### config.mk
export PLATFORM = ihp-sg13g2
export DESIGN_NAME = sc_mux10_arbiter
export DESIGN_NICKNAME = d
export VERILOG_FILES = /design/src/rtl/sc_mux10_arbiter.sv
export SDC_FILE = /design/constraint.sdc
export NUM_CORES = 1
export LEC_CHECK = 0
export BUFFER_PORTS_ARGS = -buffer_cell sg13g2_buf_2
export CAP_MARGIN = 20
export CORE_MARGIN = 20
export CORE_UTILIZATION = 35
export CTS_BUF_LIST = sg13g2_buf_8
export DETAILED_ROUTE_END_ITERATION = 6
export PLACE_DENSITY = 0.51
export SKIP_CTS_REPAIR_TIMING = 1
export SLEW_MARGIN = 20
export SYNTH_ARGS = -nofsm -noshare
export SYNTH_HDL_FRONTEND = slang
export SYNTH_SLANG_ARGS = --single-unit
### constraint.sdc
create_clock -name SC_MUXARB_CLOCK_50 -period 5.15 [get_ports SC_MUXARB_CLOCK_50]
set_input_delay 0.7725 -clock SC_MUXARB_CLOCK_50 [delete_from_list [all_inputs] [get_ports SC_MUXARB_CLOCK_50]]
set_output_delay 0.7725 -clock SC_MUXARB_CLOCK_50 [all_outputs]
set_load 0.03 [all_outputs]
### src/rtl/sc_mux10_arbiter.sv
`default_nettype none
// ============================================================================
// Module   : sc_mux10_arbiter
// Brief    : Round-robin arbiter driving a 10:1 mux select, with hold-limited
//            grants that rotate to waiting sources.
// Revision : 1.0
// ============================================================================
module sc_mux10_arbiter #(
    parameter int MAX_HOLD = 8
) (
    input  logic       SC_MUXARB_CLOCK_50,
    input  logic       SC_MUXARB_RESET_InHigh,
    input  logic [9:0] SC_MUXARB_request_InBUS,
    input  logic       SC_MUXARB_sinkReady_In,
    output logic [3:0] SC_MUXARB_select_OutBUS,
    output logic [9:0] SC_MUXARB_grant_OutBUS,
    output logic       SC_MUXARB_valid_Out,
    output logic [3:0] SC_MUXARB_holdCount_OutBUS
);

    typedef enum logic [0:0] {
        IDLE  = 1'b0,
        GRANT = 1'b1
    } state_t;

    localparam logic [4:0] c_maxHold = 5'(MAX_HOLD);

    state_t     r_state,     w_stateNext;
    logic [9:0] r_grant,     w_grantNext;
    logic [3:0] r_select,    w_selectNext;
    logic       r_valid,     w_validNext;
    logic [3:0] r_holdCount, w_holdNext;
    logic [3:0] r_lastPtr,   w_lastPtrNext;

    logic [9:0] w_others;
    logic       w_anyOther;
    logic       w_ownReq;
    logic       w_transfer;
    logic [4:0] w_countInc;
    logic [3:0] w_pick;

    // First set bit of req searching upward from ptr+1, wrapping 9 -> 0.
    function automatic logic [3:0] rrPick(input logic [9:0] req, input logic [3:0] ptr);
        logic [3:0] pick;
        logic       found;
        logic [4:0] idx;
        pick  = ptr;
        found = 1'b0;
        for (int i = 1; i <= 10; i++) begin
            idx = {1'b0, ptr} + 5'(i);
            if (idx >= 5'd10) begin
                idx = idx - 5'd10;
            end
            if (!found && req[idx[3:0]]) begin
                pick  = idx[3:0];
                found = 1'b1;
            end
        end
        return pick;
    endfunction

    // The granted bit is masked out, so in IDLE and on release this equals
    // the raw request vector; on rotation it excludes the current holder.
    assign w_others   = SC_MUXARB_request_InBUS & ~r_grant;
    assign w_anyOther = |w_others;
    assign w_ownReq   = |(SC_MUXARB_request_InBUS & r_grant);
    assign w_transfer = r_valid & SC_MUXARB_sinkReady_In;
    assign w_countInc = {1'b0, r_holdCount} + 5'd1;
    assign w_pick     = rrPick(w_others, r_lastPtr);

    always_comb begin
        w_stateNext   = r_state;
        w_grantNext   = r_grant;
        w_selectNext  = r_select;
        w_validNext   = r_valid;
        w_holdNext    = r_holdCount;
        w_lastPtrNext = r_lastPtr;

        case (r_state)
            IDLE: begin
                w_grantNext = 10'd0;
                w_validNext = 1'b0;
                w_holdNext  = 4'd0;
                if (w_anyOther) begin
                    w_stateNext   = GRANT;
                    w_grantNext   = 10'd1 << w_pick;
                    w_selectNext  = w_pick;
                    w_validNext   = 1'b1;
                    w_lastPtrNext = w_pick;
                end
            end
            GRANT: begin
                if (!w_ownReq) begin
                    // Release wins over any pending rotation.
                    w_holdNext = 4'd0;
                    if (w_anyOther) begin
                        w_grantNext   = 10'd1 << w_pick;
                        w_selectNext  = w_pick;
                        w_validNext   = 1'b1;
                        w_lastPtrNext = w_pick;
                    end else begin
                        w_stateNext = IDLE;
                        w_grantNext = 10'd0;
                        w_validNext = 1'b0;
                    end
                end else begin
                    w_validNext = 1'b1;
                    if (w_transfer) begin
                        if (w_countInc == c_maxHold) begin
                            w_holdNext = 4'd0;
                            if (w_anyOther) begin
                                w_grantNext   = 10'd1 << w_pick;
                                w_selectNext  = w_pick;
                                w_lastPtrNext = w_pick;
                            end
                        end else begin
                            w_holdNext = w_countInc[3:0];
                        end
                    end
                end
            end
            default: begin
                w_stateNext = IDLE;
                w_grantNext = 10'd0;
                w_validNext = 1'b0;
                w_holdNext  = 4'd0;
            end
        endcase
    end

    always_ff @(posedge SC_MUXARB_CLOCK_50) begin
        if (SC_MUXARB_RESET_InHigh) begin
            r_state     <= IDLE;
            r_grant     <= 10'd0;
            r_select    <= 4'd0;
            r_valid     <= 1'b0;
            r_holdCount <= 4'd0;
            r_lastPtr   <= 4'd9;
        end else begin
            r_state     <= w_stateNext;
            r_grant     <= w_grantNext;
            r_select    <= w_selectNext;
            r_valid     <= w_validNext;
            r_holdCount <= w_holdNext;
            r_lastPtr   <= w_lastPtrNext;
        end
    end

    assign SC_MUXARB_select_OutBUS    = r_select;
    assign SC_MUXARB_grant_OutBUS     = r_grant;
    assign SC_MUXARB_valid_Out        = r_valid;
    assign SC_MUXARB_holdCount_OutBUS = r_holdCount;

endmodule
`default_nettype wire
# After elaboration in Yosys (flattened, before gate mapping)

Cells that the tools add are included.
Widths: inputs -> output; s select.

Bitwise operators: 5
Divide/modulo/power cells: 0
Reduce and logical (&&, ||, !) cells: 22
Eq/ne operators: 4
Shifts and indexed selects: 1
Add/subtract/negate cells: 21
Muxes and demuxes: 72
$mul: 0
Magnitude comparators: 20

Operator list:

| operator             | count |
|---|---|
| $mux 4               | 31 |
| $ge 5x4->1 const B   | 10 |
| $lt 4x5->1 const B   | 10 |
| $mux 10              | 5 |
| $bmux 1 s4           | 10 |
| $sub 4x4->4 const B  | 10 |
| $pmux 4 s2           | 3 |
| $mux 1               | 21 |
| $add 4x3->5 const B  | 4 |
| $and 10x10->10       | 2 |
| $pmux 10 s2          | 1 |
| $reduce_or 10->1     | 2 |
| $add 4x4->5 const B  | 3 |
| $add 4x1->5 const B  | 2 |
| $add 4x2->5 const B  | 2 |
| $not 10->10          | 1 |
| $shl 1x4->10 const A | 1 |
| $logic_and 1x1->1    | 9 |
| $logic_not 1->1      | 9 |
| $ne 3x2->1 const B   | 2 |
| $eq 5x4->1 const B   | 1 |
| $ne 3x3->1 const B   | 1 |
| $reduce_and 3->1     | 1 |
| $pmux 1 s2           | 1 |
| other kinds (3)      | 3 |

Logic and storage cells: 150
Memory bits (writable): 0
Input bits: 13
Register bits after elaboration: 23
Latch bits: 0
Memories kept: 0
Output and inout bits: 19
Memory bits (read-only): 0

# Depth between registers and ports, before layout

Gate-level depths: netlist of run 1.

Word-level depth: 39
Gate-level depth with buffers: 16
Mapped depth without buffers: 11

# Worst setup path after synthesis of run 1

OpenSTA, ideal clock, no wires.

Path type: input port to flip-flop
Start: in SC_MUXARB_request_InBUS[2]
End: reg r_grant[1], in the netlist SC_MUXARB_grant_OutBUS[1]
Buffers on the path: 3
Setup time: 0.128 ns
Path slack: 2.534 ns
Arrival time: 2.488 ns
Data required time: 5.022 ns
Stages: 14
Path through: nor2b_1 > buf_1 > mux2_1 > a22oi_1 > nand3_1 > a21o_1 > buf_4 > nor4_2 > a22oi_1 > a221oi_1 > nand2_2 > or2_1 > buf_4 > o21ai_1

Cells in the longest elaborated chain, start to end: 37
Elaborated cells on any way between the ends: 72
Classes of those cells: eq/ne: 3; shift: 1; mux: 45; bitwise: 2; reduce/logical: 21

Ends and longest elaborated chain:

| what                         | line        | source |
|---|---|---|
| start, declared              | 13          | `input logic [9:0] SC_MUXARB_request_InBUS,` |
| $and 10x10->10               | 64          | `assign w_others = SC_MUXARB_request_InBUS & ~r_grant;` |
| $bmux 1 s4                   | 54          | `if (!found && req[idx[3:0]]) begin` |
| $mux 1 (implied by the code) | 54          |  |
| $mux 1                       | 54          |  |
| $logic_not 1->1              | 54          |  |
| $logic_and 1x1->1            | 54          |  |
| $mux 1                       | 54          |  |
| $logic_not 1->1              | 54          |  |
| [21 not listed]              | --          |  |
| $logic_and 1x1->1            | 54          |  |
| $mux 4                       | 54          |  |
| $shl 1x4->10                 | 86, 97, 112 |  |
| $mux 10                      | 111         | `if (w_anyOther) begin` |
| $mux 10                      | 109         | `if (w_countInc == c_maxHold) begin` |
| $mux 10                      | 108         | `if (w_transfer) begin` |
| $mux 10                      | 93          | `if (!w_ownReq) begin` |
| $pmux 10 s2                  | 79          | `case (r_state)` |
| end signal, assigned         | 141         | `r_grant <= w_grantNext;` |
| end, declared                | 29          | `logic [9:0] r_grant, w_grantNext;` |

Parallel ways exist; a longest one is shown, timed or not. The select of a mux whose other input is x is not followed.
A chain may end at the register's enable or synchronous reset.

# Worst setup path in the final report of run 1

Start: reg r_lastPtr[2]
End: reg r_grant[0], in the netlist SC_MUXARB_grant_OutBUS[0]

Cells in the longest elaborated chain, start to end: 39
Elaborated cells on any way between the ends: 104
Classes of those cells: add/sub: 20; order compare: 10; shift: 1; mux: 55; reduce/logical: 18

Ends and longest elaborated chain:

| what                                             | line        | source |
|---|---|---|
| start, declared                                  | 33          | `logic [3:0] r_lastPtr, w_lastPtrNext;` |
| start signal, assigned                           | 145         | `r_lastPtr <= w_lastPtrNext;` |
| $add 4x1->5                                      | 50          | `idx = {1'b0, ptr} + 5'(i);` |
| $sub 4x4->4 / $ge 5x4->1 (equally long branches) | 52, 51      |  |
| $mux 4                                           | 51          | `if (idx >= 5'd10) begin` |
| $bmux 1 s4                                       | 54          |  |
| $mux 1 (implied by the code)                     | 54          |  |
| $mux 1                                           | 54          |  |
| $logic_not 1->1                                  | 54          |  |
| $logic_and 1x1->1                                | 54          |  |
| [23 not listed]                                  | --          |  |
| $logic_and 1x1->1                                | 54          |  |
| $mux 4 *                                         | 54          |  |
| $shl 1x4->10 *                                   | 86, 97, 112 |  |
| $mux 10                                          | 111         |  |
| $mux 10                                          | 109         |  |
| $mux 10                                          | 108         |  |
| $mux 10                                          | 93          |  |
| $pmux 10 s2 *                                    | 79          |  |

Mark *: on every way between the ends. The rest lies on a longest branch, timed or not. The select of a mux whose other input is x is not followed.

==> impl_metrics.json, run 1 <==
{
  "status": "completed",
  "first_iter_violations": 284,
  "cts_root_buf": "buf_8",
  "drive_gt1_share_pct": 8.53,
  "fmax_mhz": 320,
  "drc_errors": 0,
  "post-route-period-util_pct": 60.7,
  "r2r_start": "r_lastPtr[2]",
  "powerDensity_mw_per_mm2": 306,
  "yosys_warnings": 1,
  "postSynthAreaPerCell_um2": 12.3,
  "crit_fanout": 8,
  "grt_pass1_wl_um": 24400,
  "num_tap_cells": 0,
  "rsz0062_at_grt": "false",
  "crit_path_start_kind": "register",
  "num_antenna_cells": 0,
  "finalSetupViolations": 0,
  "clkTransAtPathRegs_ns": 0.03,
  "vias": 3658,
  "multiInputGateArea_mm2": 0.00411,
  "worstPathArrival_ns": 3.14,
  "yosys.area_share.xor_xnor_pct": 3.55,
  "synthCells": 466,
  "antenna_found_initial": 0,
  "intPower_uw": 880,
  "maxCapViolations": 0,
  "p_clk_share_pct": 6.3,
  "wl_per_cell_um": 30.4,
  "grt_pass1_vias": 3592,
  "io_buffers": 31,
  "dpl_worst_slack_ns": 1.92,
  "insertion_delay_ns": 0.14,
  "clock_sinks": 21,
  "muxShareOfSynthArea_pct": 9.68,
  "critPathKind": "reg -> reg",
  "critPathLaunch": "r_lastPtr[2]",
  "core-area_mm2": 0.0159,
  "hold_path_end": "SC_MUXARB_holdCount_OutBUS[3]",
  "synth.top_cell.area_share_pct": 18.0,
  "synth-compound-area-share_pct": 23.8,
  "worstPathRequired_ns": 5.16,
  "drv_slew": 0,
  "dieArea_mm2": 0.0282,
  "dp.cells": 508,
  "start_util_pct": 36.0,
  "synth_comb_area_leader": "simple AND/OR/NAND/NOR gates",
  "seq_area_mm2": 0.00103,
  "clockBufferDepth": 2,
  "overflow": 0,
  "min_path_cells": 2,
  "finalHoldViolCount": 0,
  "final_cells": 516,
  "hpwl_um": 13000,
  "fp.dieH_um": 168,
  "hold_path_class": "reg -> reg",
  "routed_via_density": 7.09,
  "ys_seq_elements": 21,
  "peakVddDrop_mv": 3.04,
  "seqPwrFrac_pct": 16.1,
  "drt-total-wl_um": 15700,
  "dr.pass1.iters": 4,
  "syn2layout_area_growth_pct": 5.23,
  "rr_worst_depth": 15,
  "min-delay-start": "SC_MUXARB_holdCount_OutBUS[3]",
  "num_io_pins": 32,
  "htree_num_levels": 2,
  "fin_ws_ns": 2.02,
  "ant_nets": 0,
  "switchingPower_uw": 961,
  "r2r_setup_slack_ns": 2.02,
  "worstReg2RegEnd": "SC_MUXARB_grant_OutBUS[0]",
  "tns_ns": 0,
  "synth_simple_gate_area_share_pct": 34.9,
  "clock_skew_ns": 0.00345,
  "nFillCells": 1077,
  "p_leak_nw": 629,
  "finalNetCount": 528,
  "syn-cell-area_mm2": 0.00572,
  "p_sw_share_pct": 52.2,
  "cp-end-kind": "register",
  "relSlewSlack_pct": 78.8,
  "grt.total_usage_pct": 7.56,
  "grt_max_degree": 9,
  "comb_power_share_pct": 77.6,
  "gp_congestion": 0.524,
  "yosysTopAreaCell": "dfrbpq_1",
  "yosys-top-cells-area": "dfrbpq_1 (18%), a22oi_1 (7.2%), nand2_1 (6.6%)",
  "layout_min_cycle_time_ns": 3.13,
  "synth-seq-area-share_pct": 18.0,
  "row_count": 33,
  "tightest_slew_ns": 0.532,
  "die_w_um": 168,
  "cts_tree": "built",
  "drv_fanout": 0,
  "synth_cell_types": 36,
  "cts_made_buffers": 5
}
## worst max-delay path: stages (launching register included)
cell,delay (ns)
dfrbpq_1,0.20
buf_1,0.17
buf_1,0.23
buf_1,0.18
buf_1,0.15
nand2_1,0.22
a221oi_1,0.16
a21o_1,0.15
a22oi_1,0.21
a21o_1,0.24
nor4_2,0.25
a22oi_1,0.14
a221oi_1,0.33
nand2_2,0.12
or2_1,0.15
o21ai_1,0.09
## cell usage in the layout, fill, tap and decap left out, types with 5 or more instances in the layout
| cell | n |
|---|---|
| buf_1 | 34 |
| buf_8 | 5 |
| nand2_1 | 52 |
| mux4_1 | 5 |
| nor3_1 | 14 |
| nor2b_1 | 19 |
| buf_2 | 31 |
| o21ai_1 | 37 |
| dfrbpq_1 | 21 |
| tiehi | 21 |
| a22oi_1 | 38 |
| a221oi_1 | 15 |
| xnor2_1 | 11 |
| nor4_1 | 6 |
| nand2b_1 | 20 |
| a21oi_1 | 21 |
| nand3_1 | 19 |
| and2_1 | 12 |
| mux2_1 | 20 |
| nand4_1 | 7 |
| a21o_1 | 16 |
| inv_1 | 11 |
| or2_1 | 13 |
| nor2_1 | 42 |
## cell usage after synthesis
cell type  number
nand4_1         7
tiehi           1
a22oi_1        38
nor4_1          6
buf_2           8
and3_1          4
buf_8           8
o21ai_1        37
dfrbpq_1       21
inv_4           1
xor2_1          3
buf_1          20
a21o_1         16
nand2_2         3
buf_4           7
mux4_1          5
mux2_1         20
nor2_1         42
nor2b_1        19
nand2_1        52
xnor2_1        11
nand2b_2        1
inv_2           1
or2_1          13
nand3_1        19
or3_1           4
a21oi_1        21
and4_1          3
and2_1         12
nor3_1         14
a221oi_1       15
or4_1           3
nand3b_1        1
nor4_2          2
inv_1           8
nand2b_1       20
## metrics by stage
| step | instance area, um^2 | utilization (%) | hold WS, ns | power [mW] |
|---|---|---|---|---|
| 4_1_cts | 6020 | 37.9 | 0.286 | 1.82 |
| 2_1_floorplan | 5860 | - | 0.352 | 1.44 |
| 3_5_place_dp | 5880 | 37.1 | 0.280 | 1.70 |
| 3_3_place_gp | 5880 | 37.1 | 0.279 | 1.71 |
| 6_report | 6020 | 37.9 | 0.288 | 1.84 |
| 5_1_grt | 6020 | 37.9 | 0.310 | 1.99 |
## sequential cells by signal (all words and copies together), names as in the netlist
signal and cells:
SC_MUXARB_valid_Out 1, SC_MUXARB_select_OutBUS 2, SC_MUXARB_grant_OutBUS 10, SC_MUXARB_holdCount_OutBUS 4, r_lastPtr 4
## cells by family after synthesis
group,count (synthesis)
AOI/OAI and AO/OA,127
xor gates and xnor gates,14
buffers and inverters,53
DFF,21
muxes,25
other,1
and+or+nand+nor,225
## layout make-up
class | count | area share, %
tie cells | 21 | 2.53
inverters | 10 | 1.03
clock buffers | 5 | 1.96
flip-flops and latches | 21 | 17.1
clock inverters | 3 | 0.271
multi-input cells | 391 | 68.3
repair buffers | 65 | 8.77
## worst max path at each step
| stage | end | slack, ns | depth (start not counted) |
|---|---|---|---|
| 2_1_floorplan | SC_MUXARB_grant_OutBUS[1] | 2.53 | 14 |
| 3_3_place_gp | SC_MUXARB_grant_OutBUS[9] | 1.99 | 13 |
| 3_5_place_dp | SC_MUXARB_grant_OutBUS[3] | 1.92 | 13 |
| 4_1_cts | SC_MUXARB_grant_OutBUS[3] | 2.06 | 13 |
| 5_1_grt | SC_MUXARB_grant_OutBUS[0] | 1.80 | 15 |
| 6_report | SC_MUXARB_grant_OutBUS[0] | 2.02 | 15 |
## layer usage
layer	up-vias	wire [um]	GRT usage, %
Metal4	2	1530	0.339
Metal5	-	4	0
Metal1	1770	-	-
Metal2	1667	7260	19.1
Metal3	219	6890	11.7
## power groups by stage
stage / combinational, mW / sequential, mW / clock (mW)
floorplan: 1.14 / 0.302 / 0
global placement: 1.41 / 0.300 / 0
detailed placement: 1.40 / 0.299 / 0
CTS: 1.40 / 0.297 / 0.119
global route: 1.56 / 0.300 / 0.124
finish: 1.43 / 0.296 / 0.116
No activity file was read; power rests on OpenSTA's default activity.
==> run 2: changes to the inputs <==
--- a/config.mk
+++ b/config.mk
@@ -11,7 +11,7 @@
 export CORE_UTILIZATION = 35
 export CTS_BUF_LIST = sg13g2_buf_8
 export DETAILED_ROUTE_END_ITERATION = 6
-export PLACE_DENSITY = 0.51
+export PLACE_DENSITY = 0.53
 export SKIP_CTS_REPAIR_TIMING = 1
 export SLEW_MARGIN = 20
 export SYNTH_ARGS = -nofsm -noshare
==> constraint.sdc (replaced) <==
create_clock -name SC_MUXARB_CLOCK_50 -period 2.8 [get_ports SC_MUXARB_CLOCK_50]
set_input_delay 0.42 -clock SC_MUXARB_CLOCK_50 [delete_from_list [all_inputs] [get_ports SC_MUXARB_CLOCK_50]]
set_output_delay 0.42 -clock SC_MUXARB_CLOCK_50 [all_outputs]
set_load 0.03 [all_outputs]
==> run 2 against run 1 <==
Fmax increased by 17%. Critical path depth down 3. Largest cell class unchanged. Worst setup slack got worse by 1.9 ns. Clock power rose by 87%. Final area is 3.3% higher. Combinational power increased by 92%. Total power rose by 92%. Hold slack gained 0.0033 ns. Sequential share of layout area is 0.52 points lower. Non-clock buffer count grew 24. Register-to-register slack worse by 1.9 ns.
==> impl_metrics.json, run 2 (same netlist as run 1, synthesis figures left out) <==
{
  "min-delay-start": "SC_MUXARB_holdCount_OutBUS[3]",
  "peakVddDrop_mv": 27.9,
  "r2r_start": "r_lastPtr[1]",
  "power_mw": 3.53,
  "drive_gt1_share_pct": 10.2,
  "num_io_pins": 32,
  "cts_root_buf": "buf_8",
  "route.metal3.wl_um": 7020,
  "tns_ns": 0,
  "min_path_cells": 2,
  "path_buf_inv": 1,
  "overflow": 0,
  "worstPathRequired_ns": 2.81,
  "powerDensity_mw_per_mm2": 567,
  "start_util_pct": 36.0,
  "largest_reg_flops": 10,
  "metal2Wirelength_um": 7580,
  "maxCapViolations": 0,
  "wl_per_cell_um": 29.2,
  "drc_errors": 0,
  "max_stage_delay_ns": 0.31,
  "relSlewSlack_pct": 82.1,
  "clock_sinks": 21,
  "mostFrequentLayoutCell": "nand2_1",
  "drt-total-wl_um": 15800,
  "num_antenna_cells": 0,
  "antenna_found_initial": 0,
  "grt_pass1_wl_um": 24200,
  "hold_path_end": "SC_MUXARB_holdCount_OutBUS[3]",
  "path_cells": "buf_1, xor2_1, mux2_1, a221oi_1, or4_1, and2_1, nor4_2, a22oi_1, a221oi_1, nand2_2, or2_1, o21ai_1",
  "final_core_util_pct": 39.2,
  "grt.total_usage_pct": 7.41,
  "cts_made_buffers": 5,
  "vias": 3796,
  "insertion_delay_ns": 0.14,
  "crit_family": "simple AND/OR/NAND/NOR gates",
  "whs_ns": 0.291,
  "row_count": 33,
  "drv_fanout": 0,
  "p_leak_nw": 621,
  "clock_skew_ns": 0.00208,
  "cts_tree": "built",
  "fin_area_mm2": 0.00622,
  "layout_common_cells": "nand2_1 (51), buf_1 (49), nor2_1 (42)",
  "nFillCells": 1069,
  "tightest_slew_ns": 0.448,
  "finalHoldViolCount": 0,
  "drv_slew": 0,
  "worstPathArrival_ns": 2.68,
  "slowest_stage": "or4_1",
  "rr_worst_depth": 12,
  "dr_wl_metal4_um": 1110,
  "critPathKind": "reg -> reg",
  "dpl-instance-area_mm2": 0.00607,
  "first_iter_violations": 330,
  "finalNetCount": 552,
  "grt_max_degree": 9,
  "seq_area_mm2": 0.00103,
  "num_tap_cells": 0,
  "ant_nets": 0,
  "post-route-period-util_pct": 95.4,
  "htree_num_levels": 2,
  "fp.dieH_um": 168,
  "crit_path_start_kind": "register",
  "core-area_mm2": 0.0159,
  "dieArea_mm2": 0.0282,
  "rsz0062_at_grt": "false",
  "syn2layout_area_growth_pct": 8.76,
  "clkTransAtPathRegs_ns": 0.03,
  "routed_via_density": 7.03,
  "cp-end-kind": "register",
  "layout_min_cycle_time_ns": 2.67,
  "gp_congestion": 0.500,
  "crit_fanout": 8,
  "grt_pass1_vias": 3651,
  "fmax_mhz": 374,
  "hpwl_um": 13000,
  "die_w_um": 168,
  "clockBufferDepth": 2,
  "finalSetupViolations": 0,
  "status": "completed",
  "hold_path_class": "reg -> reg",
  "io_buffers": 31,
  "dr.pass1.iters": 4,
  "multiInputGateArea_mm2": 0.00412,
  "r2r_setup_slack_ns": 0.13,
  "worstReg2RegEnd": "SC_MUXARB_grant_OutBUS[8]",
  "crit_top_cell": "a221oi_1"
}
[run 2: cell count changes in the layout (fill, tap and decap cells not counted)]
cell	previous run	this run
dfrbpq_2	0	1
buf_1	34	49
buf_4	0	1
buf_2	31	39
dfrbpq_1	21	20
nand2_1	52	51
nand2_2	3	4
[run 2: final cells by class]
class / count / area share (%)
clock buffers: 5 / 1.90
inverters: 10 / 0.992
multi-input cells: 391 / 66.2
flip-flops and latches: 21 / 16.6
clock inverters: 3 / 0.263
tie cells: 21 / 2.45
repair buffers: 89 / 11.6
[run 2: worst reg2reg max path, stage delays in order, from the launching register on]
cell and delay, ns:
dfrbpq_1 0.27, buf_1 0.24, xor2_1 0.24, mux2_1 0.15
a221oi_1 0.07, or4_1 0.31, and2_1 0.17, nor4_2 0.25
a22oi_1 0.13, a221oi_1 0.30, nand2_2 0.13, or2_1 0.17
o21ai_1 0.11
[run 2: worst max-delay path by stage]
| stage | slack (ns) | start | cells after the start | to |
|---|---|---|---|---|
| 5_1_grt | 0.004 | r_lastPtr[1] | 13 | SC_MUXARB_grant_OutBUS[7] |
| 3_3_place_gp | 0.09 | SC_MUXARB_request_InBUS[7] | 12 | SC_MUXARB_grant_OutBUS[7] |
| 4_1_cts | 0.16 | r_lastPtr[0] | 13 | SC_MUXARB_grant_OutBUS[5] |
| 6_report | 0.13 | r_lastPtr[1] | 12 | SC_MUXARB_grant_OutBUS[8] |
| 3_5_place_dp | 0.12 | SC_MUXARB_request_InBUS[7] | 12 | SC_MUXARB_grant_OutBUS[5] |
| 2_1_floorplan | 0.54 | SC_MUXARB_request_InBUS[2] | 14 | SC_MUXARB_grant_OutBUS[1] |
[run 2: through the flow]
stage,cells,setup WS [ns]
after floorplan,486,0.536
after global placement,531,0.0918
after detailed placement,531,0.125
after CTS,539,0.160
after global routing,540,0.00429
final,540,0.129
[run 2: power by group]
part	internal (mW)	switching, mW	total (mW)
registers	0.505	0.0531	0.558
clock network	0.135	0.0811	0.217
logic	1.07	1.68	2.75
total	1.71	1.82	3.53
[run 2: metal layers]
layer / share of wire, % / GRT usage (%)
Metal2: 48 / 18.6
Metal3: 45 / 11.6
Metal4: 7.0 / 0.242
Metal5: 0.32 / 0
==> run 3: changes to the inputs <==
==> constraint.sdc (replaced) <==
create_clock -name SC_MUXARB_CLOCK_50 -period 2.2 [get_ports SC_MUXARB_CLOCK_50]
set_input_delay 0.33 -clock SC_MUXARB_CLOCK_50 [delete_from_list [all_inputs] [get_ports SC_MUXARB_CLOCK_50]]
set_output_delay 0.33 -clock SC_MUXARB_CLOCK_50 [all_outputs]
set_load 0.03 [all_outputs]
==> run 3 against run 2 <==
Wire length is 17% higher. Critical endpoint is now SC_MUXARB_grant_OutBUS[1]. Hold slack improved by 0.0068 ns. Clock power increased by 25%. Clock skew is 0.0015 ns higher. Highest routed layer is now Metal4. Critical path type unchanged. The flow now finishes with violations (negative setup slack). Die area is the same. First-iteration DRC count fell by 12%. Sequential power rose by 26%. Global-route usage is 1.1 points higher. Clock-buffer cell count stayed put.
==> impl_metrics.json, run 3 (same netlist as run 1, synthesis figures left out) <==
{
  "intPower_mw": 3.10,
  "crit_family": "simple AND/OR/NAND/NOR gates",
  "seqPwrFrac_pct": 12.1,
  "drt-total-wl_um": 18500,
  "max_stage_delay_ns": 0.31,
  "hold_path_class": "reg -> reg",
  "hpwl_um": 15500,
  "rsz0062_at_grt": "true",
  "clock_skew_ns": 0.00357,
  "layout_common_cells": "buf_1 (217), buf_2 (68), nand2_1 (50)",
  "switchingPower_mw": 2.72,
  "path_buf_inv": 2,
  "path_cells": "buf_2, xnor2_1, mux2_1, a22oi_1, or4_1, and2_2, nor4_2, a22oi_1, a221oi_1, buf_1, nand2_2, or2_1, o21ai_1",
  "antenna_found_initial": 0,
  "cp-end-kind": "register",
  "num_tap_cells": 0,
  "powerDensity_mw_per_mm2": 704,
  "comb_power_share_pct": 83.2,
  "relSlewSlack_pct": 87.7,
  "failed_checks": "negative setup slack",
  "htree_num_levels": 2,
  "p_clk_share_pct": 4.7,
  "syn2layout_area_growth_pct": 44.5,
  "routed_via_density": 6.03,
  "worstPathArrival_ns": 2.35,
  "seq_area_mm2": 0.00104,
  "crit_fanout": 6,
  "nFillCells": 1007,
  "slowest_stage": "a221oi_1",
  "die_w_um": 168,
  "dpl-instance-area_mm2": 0.00754,
  "maxCapViolations": 0,
  "grt.total_usage_pct": 8.50,
  "drv_fanout": 0,
  "wl_per_cell_um": 24.3,
  "ant_nets": 0,
  "cts_made_buffers": 5,
  "p_leak_nw": 513,
  "peakVddDrop_mv": 11.0,
  "core-area_mm2": 0.0159,
  "io_buffers": 31,
  "vias": 4569,
  "clockBufferDepth": 2,
  "crit_path_start_kind": "register",
  "post-route-period-util_pct": 106,
  "tightest_slew_ns": 0.307,
  "grt_pass1_vias": 4232,
  "layout_min_cycle_time_ns": 2.34,
  "clock_sinks": 21,
  "dieArea_mm2": 0.0282,
  "finalHoldViolCount": 0,
  "grt_max_degree": 9,
  "num_io_pins": 32,
  "critPathKind": "reg -> reg",
  "clkTransAtPathRegs_ns": 0.03,
  "status": "complete, but fails checks",
  "fin_ws_ns": -0.139,
  "fin_area_mm2": 0.00826,
  "dpl_worst_slack_ns": -0.392,
  "drv_slew": 0,
  "p_sw_share_pct": 46.8,
  "mostFrequentLayoutCell": "buf_1",
  "finalSetupViolations": 11,
  "grt_pass1_wl_um": 27600,
  "cts_tree": "built",
  "worstPathRequired_ns": 2.21,
  "multiInputGateArea_mm2": 0.00422,
  "fp.dieH_um": 168,
  "row_count": 33,
  "overflow": 0,
  "fmax_mhz": 428,
  "dr.pass1.iters": 4,
  "cts_root_buf": "buf_8",
  "num_antenna_cells": 0,
  "drive_gt1_share_pct": 17.7,
  "start_util_pct": 36.0,
  "finalNetCount": 770,
  "insertion_delay_ns": 0.14,
  "crit_top_cell": "a22oi_1",
  "gp_congestion": 0.513,
  "drc_errors": 0,
  "largest_reg_flops": 10,
  "first_iter_violations": 292
}
==> run 3: changes by cell type in the layout (fill, tap and decap cells not counted), moves of 3 or more <==
cell,delta
buf_1,+168
buf_2,+29
buf_8,+12
nor2b_1,-12
nor2b_2,+12
buf_4,+8
dfrbpq_1,-3
dfrbpq_2,+3
nor4_1,-3
nor4_2,+3
==> run 3: final timing paths <==
| kind | end | start | slack, ns | depth (start not counted) |
|---|---|---|---|---|
| worst max-delay path | SC_MUXARB_grant_OutBUS[1] | r_lastPtr[0] | -0.14 | 13 |
| worst min-delay path | SC_MUXARB_holdCount_OutBUS[3] | SC_MUXARB_holdCount_OutBUS[3] | 0.30 | 2 |
| worst max register to register | SC_MUXARB_grant_OutBUS[1] | r_lastPtr[0] | -0.14 | 13 |
| worst min register to register | SC_MUXARB_holdCount_OutBUS[3] | SC_MUXARB_holdCount_OutBUS[3] | 0.30 | 2 |
==> run 3: stage by stage <==
step	hold WS (ns)	TNS [ns]	cells	power (mW)	util [%]
floorplan	0.352	0	486	3.37	-
global placement	0.279	-3.51	710	4.94	47.5
detailed placement	0.292	-3.89	710	4.97	47.5
CTS	0.299	-3.09	718	5.26	48.4
global route	0.313	-2.63	758	6.24	52.1
finish	0.298	-1.06	758	5.82	52.1
==> run 3: metal layers <==
layer,GRT usage [%],vias to the layer above,wire length (um)
Metal3,12.9,215,7950
Metal5,0,-,0
Metal4,0.129,0,1220
Metal1,-,2266,-
Metal2,22.1,2088,9290
==> run 3: tightest hold or removal path, cell delays in order (launching register included) <==
cell and delay [ns]:
dfrbpq_1 0.19, nand2_1 0.04, nor3_1 0.04
==> run 3: power groups by stage <==
stage / sequential, mW / clock (mW) / combinational (mW)
after floorplan: 0.707 / 0 / 2.67
final: 0.704 / 0.271 / 4.84
after global placement: 0.693 / 0 / 4.24
after global routing: 0.711 / 0.290 / 5.24
after detailed placement: 0.696 / 0 / 4.27
after CTS: 0.691 / 0.275 / 4.29
==> run 3: area by class of cell <==
class | count | area share (%)
tie | 21 | 1.84
inverter | 10 | 0.856
timing repair buffer | 307 | 32.1
clock buffer | 5 | 1.43
multi-input combinational | 391 | 51.1
sequential | 21 | 12.5
clock inverter | 3 | 0.198
